## config.mk

```make
export PLATFORM = asap7
export DESIGN_NAME = uart_program_loader
export DESIGN_NICKNAME = d
export VERILOG_FILES = /design/src/rtl/uart_program_loader_pkg.sv /design/src/rtl/uart_program_loader_rx.sv /design/src/rtl/uart_program_loader.sv
export SDC_FILE = /design/constraint.sdc
export NUM_CORES = 1
export LEC_CHECK = 0
export BUFFER_PORTS_ARGS = -buffer_cell BUFx2_ASAP7_75t_R
export CORE_UTILIZATION = 48
export CORNER = TC
export CTS_CLUSTER_DIAMETER = 30
export CTS_CLUSTER_SIZE = 30
export DETAILED_ROUTE_END_ITERATION = 7
export PLACE_DENSITY = 0.75
export SETUP_SLACK_MARGIN = 10.0
export SLEW_MARGIN = 5
export SYNTH_ARGS = -nofsm -noshare
export SYNTH_HDL_FRONTEND = slang
export SYNTH_SLANG_ARGS = --single-unit
export TNS_END_PERCENT = 5
```

## constraint.sdc

```tcl
# times in ps, capacitances in fF
create_clock -name clk_25mhz -period 730 [get_ports clk_25mhz]
set_input_delay 109.5 -clock clk_25mhz [delete_from_list [all_inputs] [get_ports clk_25mhz]]
set_output_delay 109.5 -clock clk_25mhz [all_outputs]
set_load 10 [all_outputs]
```

## src/rtl/uart_program_loader_pkg.sv

```systemverilog
// Shared definitions for the UART program loader:
// loader FSM encoding and baud divisor helpers.
package uart_program_loader_pkg;

  localparam logic [2:0] HDR_HI = 3'd0;
  localparam logic [2:0] HDR_LO = 3'd1;
  localparam logic [2:0] DATA   = 3'd2;
  localparam logic [2:0] WRITE  = 3'd3;
  localparam logic [2:0] DONE   = 3'd4;

  localparam int BIT_DIV  = 25000000 / 115200;
  localparam int HALF_DIV = BIT_DIV / 2;

  function automatic int bit_div(
    input int clk_freq,
    input int baud
  );
    return clk_freq / baud;
  endfunction

endpackage

```

## src/rtl/uart_program_loader_rx.sv

```systemverilog
// 8N1 UART receiver: 2-flop synchroniser, mid-bit
// sampling, one-cycle byte_valid / framing_error pulses.
module uart_rx #(
  parameter int CLK_FREQ = 25000000,
  parameter int BAUD     = 115200
) (
  input  logic       clk,
  input  logic       rst,
  input  logic       rx,
  output logic [7:0] data,
  output logic       byte_valid,
  output logic       framing_error
);
  import uart_program_loader_pkg::*;

  localparam int DIV  = bit_div(CLK_FREQ, BAUD);
  localparam int HALF = DIV / 2;
  localparam int CW   = $clog2(DIV);

  localparam logic [1:0] RX_IDLE  = 2'd0;
  localparam logic [1:0] RX_START = 2'd1;
  localparam logic [1:0] RX_BITS  = 2'd2;
  localparam logic [1:0] RX_STOP  = 2'd3;

  logic [1:0]    sync;
  logic          rx_s;
  logic          rx_prev;
  logic [1:0]    st;
  logic [CW-1:0] cnt;
  logic [2:0]    nbit;
  logic [7:0]    shreg;
  logic          bit_end;
  logic          half_end;

  assign rx_s     = sync[1];
  assign bit_end  = (cnt == CW'(DIV - 1));
  assign half_end = (cnt == CW'(HALF - 1));
  assign data     = shreg;

  always_ff @(posedge clk or posedge rst) begin
    if (rst) begin
      sync          <= 2'b11;
      rx_prev       <= 1'b1;
      st            <= RX_IDLE;
      cnt           <= '0;
      nbit          <= '0;
      shreg         <= '0;
      byte_valid    <= 1'b0;
      framing_error <= 1'b0;
    end else begin
      sync          <= {sync[0], rx};
      rx_prev       <= rx_s;
      byte_valid    <= 1'b0;
      framing_error <= 1'b0;
      cnt           <= cnt + CW'(1);
      case (st)
        RX_IDLE: begin
          cnt <= '0;
          if (rx_prev && !rx_s) st <= RX_START;
        end
        // a start bit that is high again at mid-bit was a glitch
        RX_START: if (half_end) begin
          cnt  <= '0;
          nbit <= '0;
          st   <= rx_s ? RX_IDLE : RX_BITS;
        end
        RX_BITS: if (bit_end) begin
          cnt   <= '0;
          shreg <= {rx_s, shreg[7:1]};
          nbit  <= nbit + 3'd1;
          if (nbit == 3'd7) st <= RX_STOP;
        end
        RX_STOP: if (bit_end) begin
          st            <= RX_IDLE;
          byte_valid    <= rx_s;
          framing_error <= !rx_s;
        end
        default: st <= RX_IDLE;
      endcase
    end
  end

endmodule

```

## src/rtl/uart_program_loader.sv

```systemverilog
// Boot loader: frames a UART byte stream into words
// and writes them to instruction RAM, holding the CPU.
module uart_program_loader #(
  parameter int CLK_FREQ       = 25000000,
  parameter int BAUD           = 115200,
  parameter int ADDR_WIDTH     = 8,
  parameter int DATA_WIDTH     = 32,
  parameter int TIMEOUT_CYCLES = 2500000
) (
  input  logic                  clk_25mhz,
  input  logic                  reset,
  input  logic                  rx,
  output logic                  ram_write_enable,
  output logic [ADDR_WIDTH-1:0] ram_address,
  output logic [DATA_WIDTH-1:0] ram_write_data,
  output logic                  cpu_hold,
  output logic                  done,
  output logic                  error,
  output logic [ADDR_WIDTH:0]   words_loaded
);
  import uart_program_loader_pkg::*;

  localparam int TW = $clog2(TIMEOUT_CYCLES + 1);
  localparam logic [16:0] MAX_WORDS = 17'(2 ** ADDR_WIDTH);

  logic [7:0]            rx_data;
  logic                  byte_valid;
  logic                  framing_error;
  logic [2:0]            state;
  logic [7:0]            count_hi;
  logic [15:0]           count;
  logic [1:0]            byte_idx;
  logic [DATA_WIDTH-9:0] word;
  logic [TW-1:0]         tmo;
  logic [15:0]           hdr;
  logic                  hdr_bad;
  logic                  tmo_run;
  logic                  tmo_hit;
  logic [ADDR_WIDTH:0]   wl_next;

  uart_rx #(
    .CLK_FREQ(CLK_FREQ),
    .BAUD    (BAUD)
  ) u_rx (
    .clk          (clk_25mhz),
    .rst          (reset),
    .rx           (rx),
    .data         (rx_data),
    .byte_valid   (byte_valid),
    .framing_error(framing_error)
  );

  assign hdr     = {count_hi, rx_data};
  assign hdr_bad = (hdr == 16'd0) || ({1'b0, hdr} > MAX_WORDS);
  assign tmo_run = (state == HDR_LO) || (state == DATA);
  assign tmo_hit = tmo_run && (tmo == TW'(TIMEOUT_CYCLES - 1));
  assign wl_next = words_loaded + (ADDR_WIDTH+1)'(1);

  always_ff @(posedge clk_25mhz or posedge reset) begin
    if (reset) begin
      ram_write_enable <= 1'b0;
      ram_address      <= '0;
      ram_write_data   <= '0;
      cpu_hold         <= 1'b1;
      done             <= 1'b0;
      error            <= 1'b0;
      words_loaded     <= '0;
      state            <= HDR_HI;
      count_hi         <= '0;
      count            <= '0;
      byte_idx         <= '0;
      word             <= '0;
      tmo              <= '0;
    end else begin
      ram_write_enable <= 1'b0;
      tmo <= (tmo_run && !byte_valid) ? tmo + TW'(1) : '0;
      // a loaded image survives line noise while the CPU runs
      if (framing_error) begin
        error <= 1'b1;
        if (state != DONE) state <= HDR_HI;
      end else if (tmo_hit && !byte_valid) begin
        error <= 1'b1;
        state <= HDR_HI;
      end else begin
        case (state)
          HDR_HI: if (byte_valid) begin
            count_hi <= rx_data;
            state    <= HDR_LO;
          end
          HDR_LO: if (byte_valid) begin
            if (hdr_bad) begin
              error <= 1'b1;
              state <= HDR_HI;
            end else begin
              count        <= hdr;
              words_loaded <= '0;
              done         <= 1'b0;
              error        <= 1'b0;
              byte_idx     <= '0;
              state        <= DATA;
            end
          end
          DATA: if (byte_valid) begin
            word     <= {word[DATA_WIDTH-17:0], rx_data};
            byte_idx <= byte_idx + 2'd1;
            if (byte_idx == 2'd3) begin
              state            <= WRITE;
              ram_write_enable <= 1'b1;
              ram_address      <= words_loaded[ADDR_WIDTH-1:0];
              ram_write_data   <= {word, rx_data};
            end
          end
          WRITE: begin
            words_loaded <= wl_next;
            if (16'(wl_next) == count) begin
              state    <= DONE;
              cpu_hold <= 1'b0;
              done     <= 1'b1;
            end else begin
              state <= DATA;
            end
          end
          DONE: if (byte_valid) begin
            count_hi <= rx_data;
            state    <= HDR_LO;
            cpu_hold <= 1'b1;
            done     <= 1'b0;
          end
          default: state <= HDR_HI;
        endcase
      end
    end
  end

endmodule
```

After elaboration in Yosys (flattened, before gate mapping)
Index checks and enable logic that the tools add are counted.
{"block": "totals", "reg_bits": 154, "elab_cells": 144}
{"block": "op_classes", "n_addsub": 5, "magnitude_cmp": 1, "eq_ne": 29, "muxes": 53, "n_bitwise": 3, "reduce_logical": 32}
{"cell": "3-bit two-way mux", "n": 10}
{"cell": "5-bit AND reduction", "n": 6}
{"cell": "8-bit one-hot mux with 3 select lines", "n": 1}
{"cell": "22-bit by 1-bit adder with 22-bit output, second input constant", "n": 1}
{"cell": "22-bit == test, second input constant", "n": 1}
{"cell": "22-bit two-way mux", "n": 1}
{"cell": "1-bit two-way mux", "n": 20}
{"cell": "2-bit two-way mux", "n": 10}
{"cell": "9-bit two-way mux", "n": 2}
{"cell": "9-bit one-hot mux with 2 select lines", "n": 1}
{"cell": "9-bit by 16-bit == test with 1-bit output", "n": 1}
{"cell": "16-bit by 9-bit greater-than comparator with 1-bit output, second input constant", "n": 1}
{"cell": "16-bit logical NOT", "n": 1}
{"cell": "8-bit two-way mux", "n": 2}
{"cell": "2-bit by 1-bit inequality test with 1-bit output, second input constant", "n": 8}
{"cell": "4-bit by 1-bit inequality test with 1-bit output, second input constant", "n": 4}
{"cell": "3-bit one-hot mux with 4 select lines", "n": 1}
{"cell": "9-bit by 1-bit adder with 9-bit output, second input constant", "n": 1}
{"cell": "3-bit nonzero test", "n": 3}
{"cell": "8-bit by 1-bit adder with 8-bit output, second input constant", "n": 1}
{"cell": "8-bit by 7-bit == test with 1-bit output, second input constant", "n": 1}
{"cell": "8-bit == test, second input constant", "n": 1}
{"cell": "2-bit one-hot mux with 4 select lines", "n": 1}
{"cell": "4-bit AND reduction", "n": 2}
{"cell": "other kinds (25)", "n": 42}

Logic depth before layout (Yosys ltp)
Gate-level depths: netlist (run 1).
{"block": "depth", "ltp_word": 7, "depth_mapped": 8, "depth_no_buf": 6}

Hierarchy
From an unflattened synthesis (run 1), not the netlist that was laid out.
{"block": "hier_totals", "cells_unflattened": 719, "hier_area_um2": 109.248}
{"module": "uart_program_loader", "n_inst": 1, "cells_each": 589, "area_per_inst_um2": 90.367, "seq_area_each_um2": 48.522}
{"module": "uart_rx", "n_inst": 1, "cells_each": 130, "area_per_inst_um2": 18.881, "seq_area_each_um2": 9.856}

Worst setup path before layout (run 1)
No wires, ideal clock.
{"block": "synth_timing", "path_type": "reg-to-reg", "start": "register tmo[0]", "end": "register tmo[21]", "setup_ps": 18.5, "t_arrival_ps": 316.2, "setup_slack_ps": 395.3, "path_stages_with_launch": 7, "cell_sequence": "DFFASRHQNx1 OR5x1 OR3x2 OR4x1 OR4x1 XNOR2x1 AND2x4"}
{"block": "synth_via", "elab_chain_cells": 2}
{"item": "start, declared", "line": "uart_program_loader.sv:34", "rtl": "logic [TW-1:0] tmo;"}
{"item": "start signal, assigned", "line": "uart_program_loader.sv:76", "rtl": "tmo <= (tmo_run && !byte_valid) ? tmo + TW'(1) : '0;"}
{"item": "22-bit by 1-bit adder with 22-bit output", "line": "uart_program_loader.sv:76"}
{"item": "22-bit two-way mux", "line": "uart_program_loader.sv:76"}
Every way passes these cells.
A chain may end at the register's enable or synchronous reset.

Final worst setup path (run 1)
{"block": "layout_timing", "start": "register state[1]", "end": "register ram_write_data[6]"}
{"block": "layout_via", "elab_chain_cells": 6, "word_cells_on_any_way": 7}
{"item": "start, declared", "line": "uart_program_loader.sv:29", "rtl": "logic [2:0] state;"}
{"item": "start signal, assigned", "line": "uart_program_loader.sv:68", "rtl": "state <= HDR_HI;"}
{"item": "start signal, assigned", "line": "uart_program_loader.sv:80", "rtl": "if (state != DONE) state <= HDR_HI;"}
{"item": "start signal, assigned", "line": "uart_program_loader.sv:83", "rtl": "state <= HDR_HI;"}
{"item": "3-bit by 1-bit == test with 1-bit output or 3-bit by 2-bit == test with 1-bit output (tied branches)", "line": "uart_program_loader.sv:55, uart_program_loader.sv:85"}
{"item": "1-bit logical OR", "line": "uart_program_loader.sv:55", "rtl": "assign tmo_run = (state == HDR_LO) || (state == DATA);"}
{"item": "1-bit logical AND", "line": "uart_program_loader.sv:56", "rtl": "assign tmo_hit = tmo_run && (tmo == TW'(TIMEOUT_CYCLES - 1));"}
{"item": "1-bit logical AND", "line": "uart_program_loader.sv:81", "rtl": "end else if (tmo_hit && !byte_valid) begin"}
{"item": "1-bit inverter (no line)"}
{"item": "5-bit AND reduction (no line) *"}
{"item": "end signal, assigned", "line": "uart_program_loader.sv:110", "rtl": "ram_write_data <= {word, rx_data};"}
{"item": "end, declared", "line": "uart_program_loader.sv:15", "rtl": "output logic [DATA_WIDTH-1:0] ram_write_data,"}
Mark *: on every way between the ends. The rest lies on a longest branch, timed or not.

==> impl_metrics.sql, run 1 <==
INSERT INTO impl_metrics (metric_group, metric, value, unit) VALUES
('outcome', 'run_status', 'completed', ''),
('pwr', 'pwr_density_cell', '3110', 'nW/µm²'),
('critical_path', 'cp_common_cell', 'NAND2x1', ''),
('global_routing', 'pin_count_of_the_biggest_net_entering_global_routing', '81', ''),
('clocking', 'clk-insertion-delay-late', '85', 'ps'),
('cells_and_area', 'layoutNonFillerInstCount', '1035', ''),
('die', 'num_rows', '55', ''),
('critical_path', 'timing.critical_path.fanout_max', '55', ''),
('cells_and_area', 'drive_above_1_share', '0.243', ''),
('routing', 'avgRoutedWirePerCell', '1.78', 'µm'),
('critical_path', 'worst_setup_path_start_kind', 'register', ''),
('placement', 'routabilityCongestion', '0.554', ''),
('routing', 'drt_first_iter_violations', '223', ''),
('yosys', 'synthDistinctLibCells', '35', ''),
('yosys', 'mean_cell_area_of_the_mapped_netlist', '0.153', 'µm²'),
('cells_and_area', 'layout.cells.most_common_list', 'DFFASRHQNx1, TIEHIx1, INVx1', ''),
('yosys', 'synth_xor_xnor_area_share', '0.0322', ''),
('yosys', 'synthesis.yosys.warnings', '1', ''),
('die', 'io_pins', '56', ''),
('sta', 'worst_hold_slack', '24.7', 'ps'),
('die', 'die_y', '17.2', 'µm'),
('sta', 'hold_viol_final', '0', ''),
('cells_and_area', 'area_added_between_synthesis_and_finish', '15.8', '%'),
('run', 'cap_viol_max_count', '0', ''),
('sta', 'rsz0062_at_grt', 'false', ''),
('yosys', 'netlist_area', '110', 'µm²'),
('critical_path', 'critical_path.cell_chain', 'INVx1 > AND3x1 > NAND2x1 > NOR2x1 > BUFx6f > NAND2x1 > OA21x2', ''),
('placement', 'dp.final_hpwl', '1.28', 'mm'),
('clocking', 'cts_max_level', '4', ''),
('critical_path', 'timing.setup.critical_path_class', 'reg2reg', ''),
('cells_and_area', 'final_area', '128', 'µm²'),
('critical_path', 'path_buf_inv', '2', ''),
('sta', 'fin_skew', '6.14', 'ps'),
('critical_path', 'timing.critical_path.slowest_cell_delay', '92', 'ps'),
('routing', 'remaining_design_rule_violation_count', '0', ''),
('yosys', 'synth_compound_gate_area_share', '0.148', ''),
('clocking', 'cts_repair_resize_count', '0', ''),
('sta', 'period_needed', '499', 'ps'),
('global_routing', 'grt_first_pass_wirelength', '3.07', 'mm'),
('critical_path', 'critPathTopFamily', 'simple AND/OR/NAND/NOR gates', ''),
('clocking', 'cts_made_buffers', '17', ''),
('pwr', 'leakagePower', '98.7', 'nW'),
('routing', 'drt_pass_1_iters', '4', ''),
('die', 'chipWidth', '17.2', 'µm'),
('critical_path', 'crit_slowest_cell', 'AND3x1', ''),
('yosys', 'synth_sequential_area_ratio', '0.528', ''),
('critical_path', 'timing.critical_path.arrival', '564', 'ps'),
('clocking', 'clkSlewWorstSetupHoldPaths', '17', 'ps'),
('cells_and_area', 'diodes', '0', ''),
('clocking', 'cts_post_setup_buffers_inserted', '0', ''),
('hold_path', 'worst_min_path_class', 'in2reg', ''),
('sta', 'count_of_endpoints_failing_setup_in_the_final_report', '0', ''),
('sta', 'clock.fmax', '2000', 'MHz'),
('routing', 'vias', '7013', ''),
('yosys', 'yosys.area_share.adder', '0.00119', ''),
('global_routing', 'groute.usage.overall', '0.0777', ''),
('clocking', 'numClockSinks', '154', ''),
('sta', 'maxSlewViolCount', '0', ''),
('yosys', 'synth_flop_cell', 'DFFASRHQNx1', ''),
('placement', 'dpl.cell_count', '1003', ''),
('pwr', 'ir_worst_vdd', '1.23', 'mV'),
('critical_path', 'end_kind', 'register', ''),
('yosys', 'basic_gate_share_of_the_synthesized_area_counting_and_or_nand_and_nor_cells', '0.229', ''),
('yosys', 'ys_seq_elements', '154', ''),
('yosys', 'post_syn_instances', '721', ''),
('cells_and_area', 'num-nets-final', '915', ''),
('clocking', 'cts_tree', 'built', ''),
('clocking', 'ctsRootBufferMaster', 'BUFx4', ''),
('die', 'area_enclosed_by_the_die_boundary', '295', 'µm²'),
('sta', 'final_min_period_over_clock_period', '0.684', ''),
('placement', 'placement.io_buffers', '55', '');
==> registers in the layout, summed over array words and instances, names as in the netlist, 2 cells and up <==
signal	flops
tmo	22
words_loaded	9
ram_write_data	32
state	3
word	24
count_hi	8
u_rx.st	2
u_rx.cnt	8
u_rx.data	8
ram_address	8
byte_idx	2
u_rx.nbit	3
count	16
u_rx.sync	2
==> metrics by stage <==
stage               power [mW]  setup slack [ps]
detailed placement       0.177               245
finish                   0.398               231
global route             0.410               207
global placement         0.177               249
floorplan                0.175              29.7
CTS                      0.401               241
==> layout make-up <==
cell class                 count  area [µm²]
inverter                      81        3.59
sequential                   154        58.4
timing repair buffer          59        4.42
clock inverter                14        2.81
multi-input combinational    445        45.4
tap                          110        3.21
fill                        1139        96.6
clock buffer                  18        3.44
tie                          154        6.74
==> layer usage <==
layer / wire length [µm] / track usage
M3: 965 / 0.160
M6: 0 / 0
M5: 38 / 0.0194
M2: 714 / 0.181
M7: 0 / 0
M4: 127 / 0.0185
==> synthesized netlist by cell type, drive strengths merged (2+ instances only) <==
library cell | number | area, µm²
AND2 | 32 | 2.86
AND3 | 63 | 5.51
AND4 | 11 | 1.12
AND5 | 10 | 1.17
AO21 | 14 | 1.22
AO221 | 5 | 0.729
AO32 | 6 | 0.700
AOI21 | 48 | 5.60
AOI211 | 2 | 0.350
AOI22 | 2 | 0.292
BUF | 40 | 3.15
DFFASRHQN | 154 | 58.4
INV | 81 | 3.54
NAND2 | 68 | 5.95
NAND3 | 2 | 0.321
NOR2 | 21 | 1.84
NOR3 | 4 | 0.642
OA21 | 54 | 5.51
OA211 | 6 | 0.700
OAI21 | 9 | 1.05
OR2 | 17 | 1.49
OR3 | 33 | 2.92
OR4 | 9 | 0.919
OR5 | 5 | 0.583
XNOR2 | 12 | 1.95
XOR2 | 10 | 1.60
==> final timing paths <==
check,from,endpoint,slack [ps],cells after the start
hold / removal,rx,u_rx.sync[0],25,1
hold reg to reg,u_rx.sync[0],u_rx.sync[1],43,1
max in group asynchronous,reset,ram_address[0],520,3
min in group asynchronous,reset,ram_write_data[10],52,2
setup reg to reg,state[1],ram_write_data[6],231,7
setup / recovery,state[1],ram_write_data[6],231,7
==> cells by family (layout without fill, tap and decap cells) <==
logic type               Yosys count  count (layout)
other                              1             154
adder cells (fa/ha/maj)            1               1
flip-flops                       154             154
XOR/XNOR                          22              22
AO/OA/AOI/OAI                    147             147
buffers and inverters            121             172
AND/OR/NAND/NOR                  275             275
==> report_power, final <==
group,switching (mW),leakage [nW],total (mW),internal (mW)
sequential,0.00586,21.7,0.148,0.142
clock,0.114,7.12,0.225,0.111
combinational,0.0182,69.8,0.0263,0.00804
(Power assumes the default switching activity.)
==> run 2: changes to the inputs <==
Settings changed: ABC_AREA set to 1, PLACE_DENSITY 0.75 to 0.77.
Clock period 730 ps to 435 ps, I/O delays scaled along.
==> impl_metrics.sql, run 2 <==
INSERT INTO impl_metrics (metric_group, metric, value, unit) VALUES
('die', 'num_rows', '56', ''),
('critical_path', 'timing.critical_path.slowest_cell_delay', '72', 'ps'),
('yosys', 'netlist_area', '114', 'µm²'),
('clocking', 'cts_max_level', '4', ''),
('yosys', 'synthDistinctLibCells', '31', ''),
('critical_path', 'worst_setup_path_start_kind', 'register', ''),
('clocking', 'clk-insertion-delay-late', '86', 'ps'),
('global_routing', 'number_of_global_route_vias_before_repair', '6485', ''),
('critical_path', 'regToRegSetupSlack', '53', 'ps'),
('critical_path', 'r2r_cells', '10', ''),
('critical_path', 'cp_common_cell', 'NAND2x2', ''),
('placement', 'dp.final_hpwl', '1.27', 'mm'),
('hold_path', 'worst_min_path_class', 'in2async', ''),
('routing', 'route.m3.wl', '898', 'µm'),
('critical_path', 'timing.critical_path.arrival', '447', 'ps'),
('sta', 'slew-limit-headroom', '0.458', ''),
('pwr', 'p_int', '464', 'µW'),
('placement', 'preCtsSetupSlack', '61.8', 'ps'),
('yosys', 'post_syn_instances', '802', ''),
('routing', 'drt_first_iter_violations', '100', ''),
('die', 'area_enclosed_by_the_die_boundary', '304', 'µm²'),
('pwr', 'power_switching', '268', 'µW'),
('sta', 'period_needed', '382', 'ps'),
('sta', 'rsz0062_at_grt', 'false', ''),
('yosys', 'mean_cell_area_of_the_mapped_netlist', '0.143', 'µm²'),
('critical_path', 'critPathTopFamily', 'simple AND/OR/NAND/NOR gates', ''),
('cells_and_area', 'num-nets-final', '1016', ''),
('placement', 'routabilityCongestion', '0.551', ''),
('die', 'start_util', '0.492', ''),
('routing', 'remaining_design_rule_violation_count', '0', ''),
('cells_and_area', 'layout.cells.most_common_list', 'DFFASRHQNx1, TIEHIx1, INVx1', ''),
('cells_and_area', 'reg.largest.list', 'ram_write_data: 32 flops, word: 24 flops, tmo: 22 flops', ''),
('routing', 'm2_length', '687', 'µm'),
('sta', 'tightestPinTransition', '173', 'ps'),
('cells_and_area', 'area_added_between_synthesis_and_finish', '17.8', '%'),
('yosys', 'netlist.top_cell.by_area', 'DFFASRHQNx1', ''),
('clocking', 'cts_buffer_depth', '2', ''),
('pwr', 'power_frac_clock', '0.541', ''),
('yosys', 'synth.cells.most_frequent', 'DFFASRHQNx1, INVx1, NOR2x1', ''),
('routing', 'm4_wirelength', '137', 'µm'),
('pwr', 'ir_worst_vdd', '2.77', 'mV'),
('global_routing', 'pin_count_of_the_biggest_net_entering_global_routing', '66', ''),
('routing', 'drt_pass_1_iters', '6', ''),
('yosys', 'synth_most_common_cell', 'DFFASRHQNx1', ''),
('global_routing', 'groute.usage.overall', '0.0728', ''),
('routing', 'avgRoutedWirePerCell', '1.54', 'µm'),
('critical_path', 'crit_slowest_cell', 'DFFASRHQNx1', ''),
('cells_and_area', 'drive_above_1_share', '0.181', ''),
('yosys', 'synth_flop_cell', 'DFFASRHQNx1', ''),
('routing', 'vias', '7023', ''),
('sta', 'fin_skew', '5.97', 'ps'),
('pwr', 'leakagePower', '101', 'nW'),
('sta', 'final_critical_path_setup_slack', '52.8', 'ps'),
('routing', 'drt-total-wl', '1.75', 'mm'),
('sta', 'hold_viol_final', '0', ''),
('outcome', 'run_status', 'completed', ''),
('clocking', 'clkSlewWorstSetupHoldPaths', '18', 'ps'),
('run', 'cap_viol_max_count', '0', ''),
('yosys', 'synthesis.yosys.warnings', '1', ''),
('pwr', 'totalPowerFinal', '732', 'µW'),
('clocking', 'numClockSinks', '154', ''),
('cells_and_area', 'largest_reg_flops', '32', ''),
('critical_path', 'end_kind', 'register', ''),
('global_routing', 'grt_overflow', '0', ''),
('pwr', 'pwr_density_cell', '5430', 'nW/µm²'),
('yosys', 'synth_sequential_area_ratio', '0.510', ''),
('routing', 'viasPerCell', '6.17', ''),
('critical_path', 'timing.setup.critical_path_class', 'reg2reg', ''),
('pwr', 'power.share.combinational', '0.114', ''),
('global_routing', 'grt_first_pass_wirelength', '2.97', 'mm'),
('cells_and_area', 'diodes', '0', ''),
('die', 'die_y', '17.4', 'µm'),
('clocking', 'cts_tree', 'built', ''),
('critical_path', 'path_buf_inv', '2', ''),
('clocking', 'cts_made_buffers', '17', ''),
('die', 'io_pins', '56', ''),
('pwr', 'power_switching_share', '0.366', ''),
('critical_path', 'timing.critical_path.fanout_max', '9', ''),
('cells_and_area', 'max_flop_register', 'ram_write_data', ''),
('yosys', 'ys_async_sr_fraction', '1.00', ''),
('die', 'chipWidth', '17.4', 'µm'),
('cells_and_area', 'final.fill_count', '1124', ''),
('critical_path', 'critical_path.cell_chain', 'INVx1 > NAND2x1 > OR3x1 > NOR2x1 > NAND2x2 > OAI21x1 > INVx3 > AND3x1 > NAND2x2 > OA21x2', ''),
('sta', 'count_of_endpoints_failing_setup_in_the_final_report', '0', ''),
('critical_path', 'critical_path_required', '500', 'ps'),
('sta', 'finalSetupTns', '0', 'ps'),
('yosys', 'yosys-top-cells-area', 'DFFASRHQNx1, NOR2x1, AO21x1', ''),
('clocking', 'ctsRootBufferMaster', 'BUFx4', ''),
('yosys', 'synth_top_area_share', '0.510', ''),
('routing', 'detail-route-antenna-nets', '0', ''),
('sta', 'final_min_period_over_clock_period', '0.879', ''),
('critical_path', 'crit-reg2reg-launch', 'tmo[0]', ''),
('placement', 'placement.io_buffers', '55', ''),
('sta', 'clock.fmax', '2620', 'MHz'),
('critical_path', 'critical_path.reg2reg.endpoint', 'words_loaded[0]', ''),
('placement', 'dpl-instance-area', '127', 'µm²'),
('sta', 'maxSlewViolCount', '0', ''),
('yosys', 'ys_seq_elements', '154', ''),
('clocking', 'ctsHoldBuffers', '2', ''),
('cells_and_area', 'final_area', '135', 'µm²'),
('pwr', 'power.share.sequential', '0.345', ''),
('sta', 'worst_hold_slack', '3.30', 'ps'),
('clocking', 'cts_repair_resize_count', '0', ''),
('clocking', 'cts_post_setup_buffers_inserted', '0', ''),
('die', 'area_inside_the_core_boundary', '233', 'µm²');
==> run 2: cell types whose count changed in the layout (fill, tap and decap cells not counted), moves of 25 or more <==
| cell | before | now |
|---|---|---|
| NOR2x1 | 21 | 117 |
| AO21x1 | 14 | 80 |
| INVx1 | 80 | 139 |
| AND3x1 | 63 | 30 |
| AOI21x1 | 48 | 18 |
| OA21x2 | 54 | 29 |
==> run 2: power by group through the flow <==
stage | sequential (mW) | combinational (mW) | clock (mW)
final | 0.253 | 0.0832 | 0.396
after CTS | 0.253 | 0.0834 | 0.400
after floorplan | 0.256 | 0.0816 | 0
after global routing | 0.253 | 0.0885 | 0.414
after detailed placement | 0.259 | 0.0832 | 0
after global placement | 0.259 | 0.0827 | 0
==> run 2: area by class of cell <==
cell class / count / area, µm² / area share
repair buffers: 65 / 5.03 / 0.0373
inverters: 146 / 6.53 / 0.0485
flip-flops and latches: 154 / 58.4 / 0.433
clock inverters: 15 / 4.30 / 0.0319
clock buffers: 17 / 3.37 / 0.0250
multi-input cells: 475 / 47.1 / 0.350
tie cells: 154 / 6.74 / 0.0500
well taps: 112 / 3.27 / 0.0242
==> run 2: how the worst max path moves through the flow <==
stage / cells after the start / end / slack (ps) / start
global placement: 10 / count[0] / 64 / tmo[0]
floorplan: 1 / cpu_hold / 73 / reset
detailed placement: 10 / count[0] / 62 / tmo[0]
global route: 10 / count[1] / 41 / tmo[0]
CTS: 10 / words_loaded[0] / 55 / tmo[0]
finish: 10 / words_loaded[0] / 53 / tmo[0]
==> run 2: per-layer routing <==
metal  global-route usage  up-vias  share of wire
M1                      -     2773              -
M2                  0.169     3904           0.39
M3                  0.151      302           0.51
M4                 0.0196       44          0.078
M5                 0.0166        0          0.017
M6                      0        0              0
M7                      0        -              0
==> run 2: through the flow <==
stage | cells | util
after global routing | 1138 | 0.579
after detailed placement | 1104 | 0.545
after CTS | 1138 | 0.579
final | 1138 | 0.579
after global placement | 1104 | 0.545
after floorplan | 955 | -
==> run 2: kinds of logic after synthesis <==
family / Yosys count / synth area share
AOI/OAI and AO/OA: 167 / 0.148
xor gates and xnor gates: 12 / 0.0168
buffers and inverters: 172 / 0.0775
DFF: 154 / 0.510
other: 1 / 0.000382
and+or+nand+nor: 296 / 0.247
==> run 3: changes to the inputs <==
Settings changed: ABC_AREA 1 to 0.
==> impl_metrics.sql, run 3 (same netlist as run 1, synthesis figures left out) <==
INSERT INTO impl_metrics (metric_group, metric, value, unit) VALUES
('pwr', 'power_frac_clock', '0.576', ''),
('sta', 'count_of_endpoints_failing_setup_in_the_final_report', '0', ''),
('sta', 'tightestPinTransition', '196', 'ps'),
('cells_and_area', 'max_flop_register', 'ram_write_data', ''),
('routing', 'vias', '7083', ''),
('critical_path', 'crit-reg2reg-launch', 'u_rx.byte_valid', ''),
('clocking', 'cts_max_level', '4', ''),
('critical_path', 'timing.critical_path.arrival', '439', 'ps'),
('clocking', 'cts_made_buffers', '17', ''),
('sta', 'slew-limit-headroom', '0.388', ''),
('pwr', 'totalPowerFinal', '687', 'µW'),
('clocking', 'clkSlewWorstSetupHoldPaths', '19', 'ps'),
('placement', 'dpl-instance-area', '122', 'µm²'),
('die', 'chipWidth', '17.2', 'µm'),
('critical_path', 'r2r_cells', '7', ''),
('pwr', 'power_switching', '246', 'µW'),
('cells_and_area', 'diodes', '0', ''),
('global_routing', 'number_of_global_route_vias_before_repair', '6605', ''),
('clocking', 'cts_buffer_depth', '2', ''),
('cells_and_area', 'largest_reg_flops', '32', ''),
('routing', 'remaining_design_rule_violation_count', '0', ''),
('critical_path', 'timing.critical_path.fanout_max', '73', ''),
('critical_path', 'timing.critical_path.slowest_cell_delay', '79', 'ps'),
('pwr', 'p_int', '441', 'µW'),
('sta', 'period_needed', '372', 'ps'),
('routing', 'detail-route-antenna-nets', '0', ''),
('routing', 'avgRoutedWirePerCell', '1.79', 'µm'),
('sta', 'final_critical_path_setup_slack', '62.5', 'ps'),
('hold_path', 'hold_depth', '3', ''),
('hold_path', 'worst_min_path_class', 'in2reg', ''),
('clocking', 'cts_repair_resize_count', '0', ''),
('routing', 'viasPerCell', '6.79', ''),
('outcome', 'run_status', 'completed', ''),
('placement', 'routabilityCongestion', '0.567', ''),
('routing', 'm2_length', '707', 'µm'),
('critical_path', 'critical_path_required', '501', 'ps'),
('global_routing', 'grt_overflow', '0', ''),
('critical_path', 'worst_setup_path_start_kind', 'register', ''),
('die', 'start_util', '0.492', ''),
('sta', 'final_min_period_over_clock_period', '0.856', ''),
('pwr', 'leakagePower', '101', 'nW'),
('critical_path', 'cp_common_cell', 'NAND2x1', ''),
('sta', 'hold_viol_final', '0', ''),
('critical_path', 'critical_path.cell_chain', 'INVx1 > AND2x2 > NAND2x1 > NOR2x1 > BUFx6f > NAND2x1 > OA21x2', ''),
('critical_path', 'timing.setup.critical_path_class', 'reg2reg', ''),
('pwr', 'ir_worst_vdd', '2.68', 'mV'),
('routing', 'drt_first_iter_violations', '266', ''),
('clocking', 'numClockSinks', '154', ''),
('sta', 'fin_skew', '10.3', 'ps'),
('routing', 'm4_wirelength', '143', 'µm'),
('die', 'area_inside_the_core_boundary', '225', 'µm²'),
('hold_path', 'hold_path.startpoint', 'rx', ''),
('critical_path', 'crit_start', 'u_rx.byte_valid', ''),
('cells_and_area', 'drive_above_1_share', '0.250', ''),
('clocking', 'ctsRootBufferMaster', 'BUFx4', ''),
('placement', 'preCtsSetupSlack', '74.1', 'ps'),
('clocking', 'clk-insertion-delay-late', '89', 'ps'),
('die', 'io_pins', '56', ''),
('sta', 'finalSetupTns', '0', 'ps'),
('global_routing', 'pin_count_of_the_biggest_net_entering_global_routing', '80', ''),
('global_routing', 'grt_first_pass_wirelength', '3.15', 'mm'),
('pwr', 'power.share.combinational', '0.064', ''),
('die', 'num_rows', '55', ''),
('sta', 'maxSlewViolCount', '0', ''),
('cells_and_area', 'final.fill_count', '1087', ''),
('cells_and_area', 'area_added_between_synthesis_and_finish', '16.8', '%'),
('cells_and_area', 'reg.largest.list', 'ram_write_data: 32 flops, word: 24 flops, tmo: 22 flops', ''),
('routing', 'route.m3.wl', '982', 'µm'),
('sta', 'clock.fmax', '2680', 'MHz'),
('sta', 'rsz0062_at_grt', 'false', ''),
('cells_and_area', 'layout.cells.most_common_list', 'DFFASRHQNx1, TIEHIx1, INVx1', ''),
('critical_path', 'crit_slowest_cell', 'DFFASRHQNx1', ''),
('routing', 'drt-total-wl', '1.87', 'mm'),
('critical_path', 'end_kind', 'register', ''),
('cells_and_area', 'final_area', '129', 'µm²'),
('placement', 'dp.final_hpwl', '1.31', 'mm'),
('cells_and_area', 'num-nets-final', '923', ''),
('global_routing', 'groute.usage.overall', '0.0794', ''),
('routing', 'drt_pass_1_iters', '5', ''),
('die', 'die_y', '17.2', 'µm'),
('pwr', 'pwr_density_cell', '5330', 'nW/µm²'),
('run', 'cap_viol_max_count', '0', ''),
('placement', 'placement.io_buffers', '55', ''),
('pwr', 'power.share.sequential', '0.360', ''),
('die', 'area_enclosed_by_the_die_boundary', '295', 'µm²'),
('clocking', 'cts_tree', 'built', ''),
('pwr', 'power_switching_share', '0.358', '');
==> run 3: cell count changes in the layout (fill, tap and decap cells not counted), sizes merged, moves of 15 or more <==
cell	previous run	this run
NOR2	122	21
OR2	2	17
AO21	80	14
AOI21	18	48
OA21	29	54
INV	149	90
OR3	7	33
AND3	33	63
OAI21	33	9
==> run 3: final timing paths <==
path | endpoint | slack (ps)
worst max-delay path | ram_write_data[21] | 63
worst min-delay path | u_rx.sync[0] | 8
worst max register to register | ram_write_data[21] | 63
worst min register to register | u_rx.sync[1] | 45
max in group asynchronous | byte_idx[0] | 300
min in group asynchronous | ram_write_enable | 14
==> run 3: power groups by stage <==
stage / registers, mW / logic, mW / clock network, mW
after floorplan: 0.249 / 0.0438 / 0
after global placement: 0.254 / 0.0436 / 0
after detailed placement: 0.254 / 0.0438 / 0
after CTS: 0.247 / 0.0440 / 0.399
after global routing: 0.248 / 0.0479 / 0.412
final: 0.247 / 0.0442 / 0.396
==> run 3: layout make-up <==
cell class,instances,area [µm²],share of cell area
flip-flops and latches,154,58.4,0.453
multi-input cells,445,45.4,0.352
tie cells,154,6.74,0.0522
repair buffers,67,5.15,0.0399
inverters,81,3.59,0.0278
clock buffers,17,3.37,0.0261
clock inverters,15,3.21,0.0249
well taps,110,3.21,0.0249
==> run 3: timing repair <==
action / CTS / global route
setup buffers: 0 / 0
hold buffers: 2 / 0
hold endpoints to repair: 1 / 0
==> run 3: metal layers <==
metal  track usage  vias to the layer above  share of wire
M1               -                     2661              -
M3           0.161                      376           0.53
M2           0.189                     4005           0.38
M7               0                        -              0
M4          0.0198                       41          0.077
M6               0                        0              0
M5          0.0197                        0          0.019
==> run 3: stage by stage <==
| stage | cells | hold slack, ps | util |
|---|---|---|---|
| 2_1_floorplan | 874 | 46.6 | - |
| 3_3_place_gp | 1009 | 50.7 | 0.545 |
| 3_5_place_dp | 1009 | 51.0 | 0.545 |
| 4_1_cts | 1043 | 11.2 | 0.575 |
| 5_1_grt | 1043 | 4.28 | 0.575 |
| 6_report | 1043 | 8.28 | 0.575 |
==> run 3: critical path, delay by kind of cell (launching register included) <==
kind | cells | cell delay [ps]
AND/OR/NAND/NOR | 4 | 126
AO/OA/AOI/OAI | 1 | 27
flip-flops | 1 | 79
buffers and inverters | 2 | 67
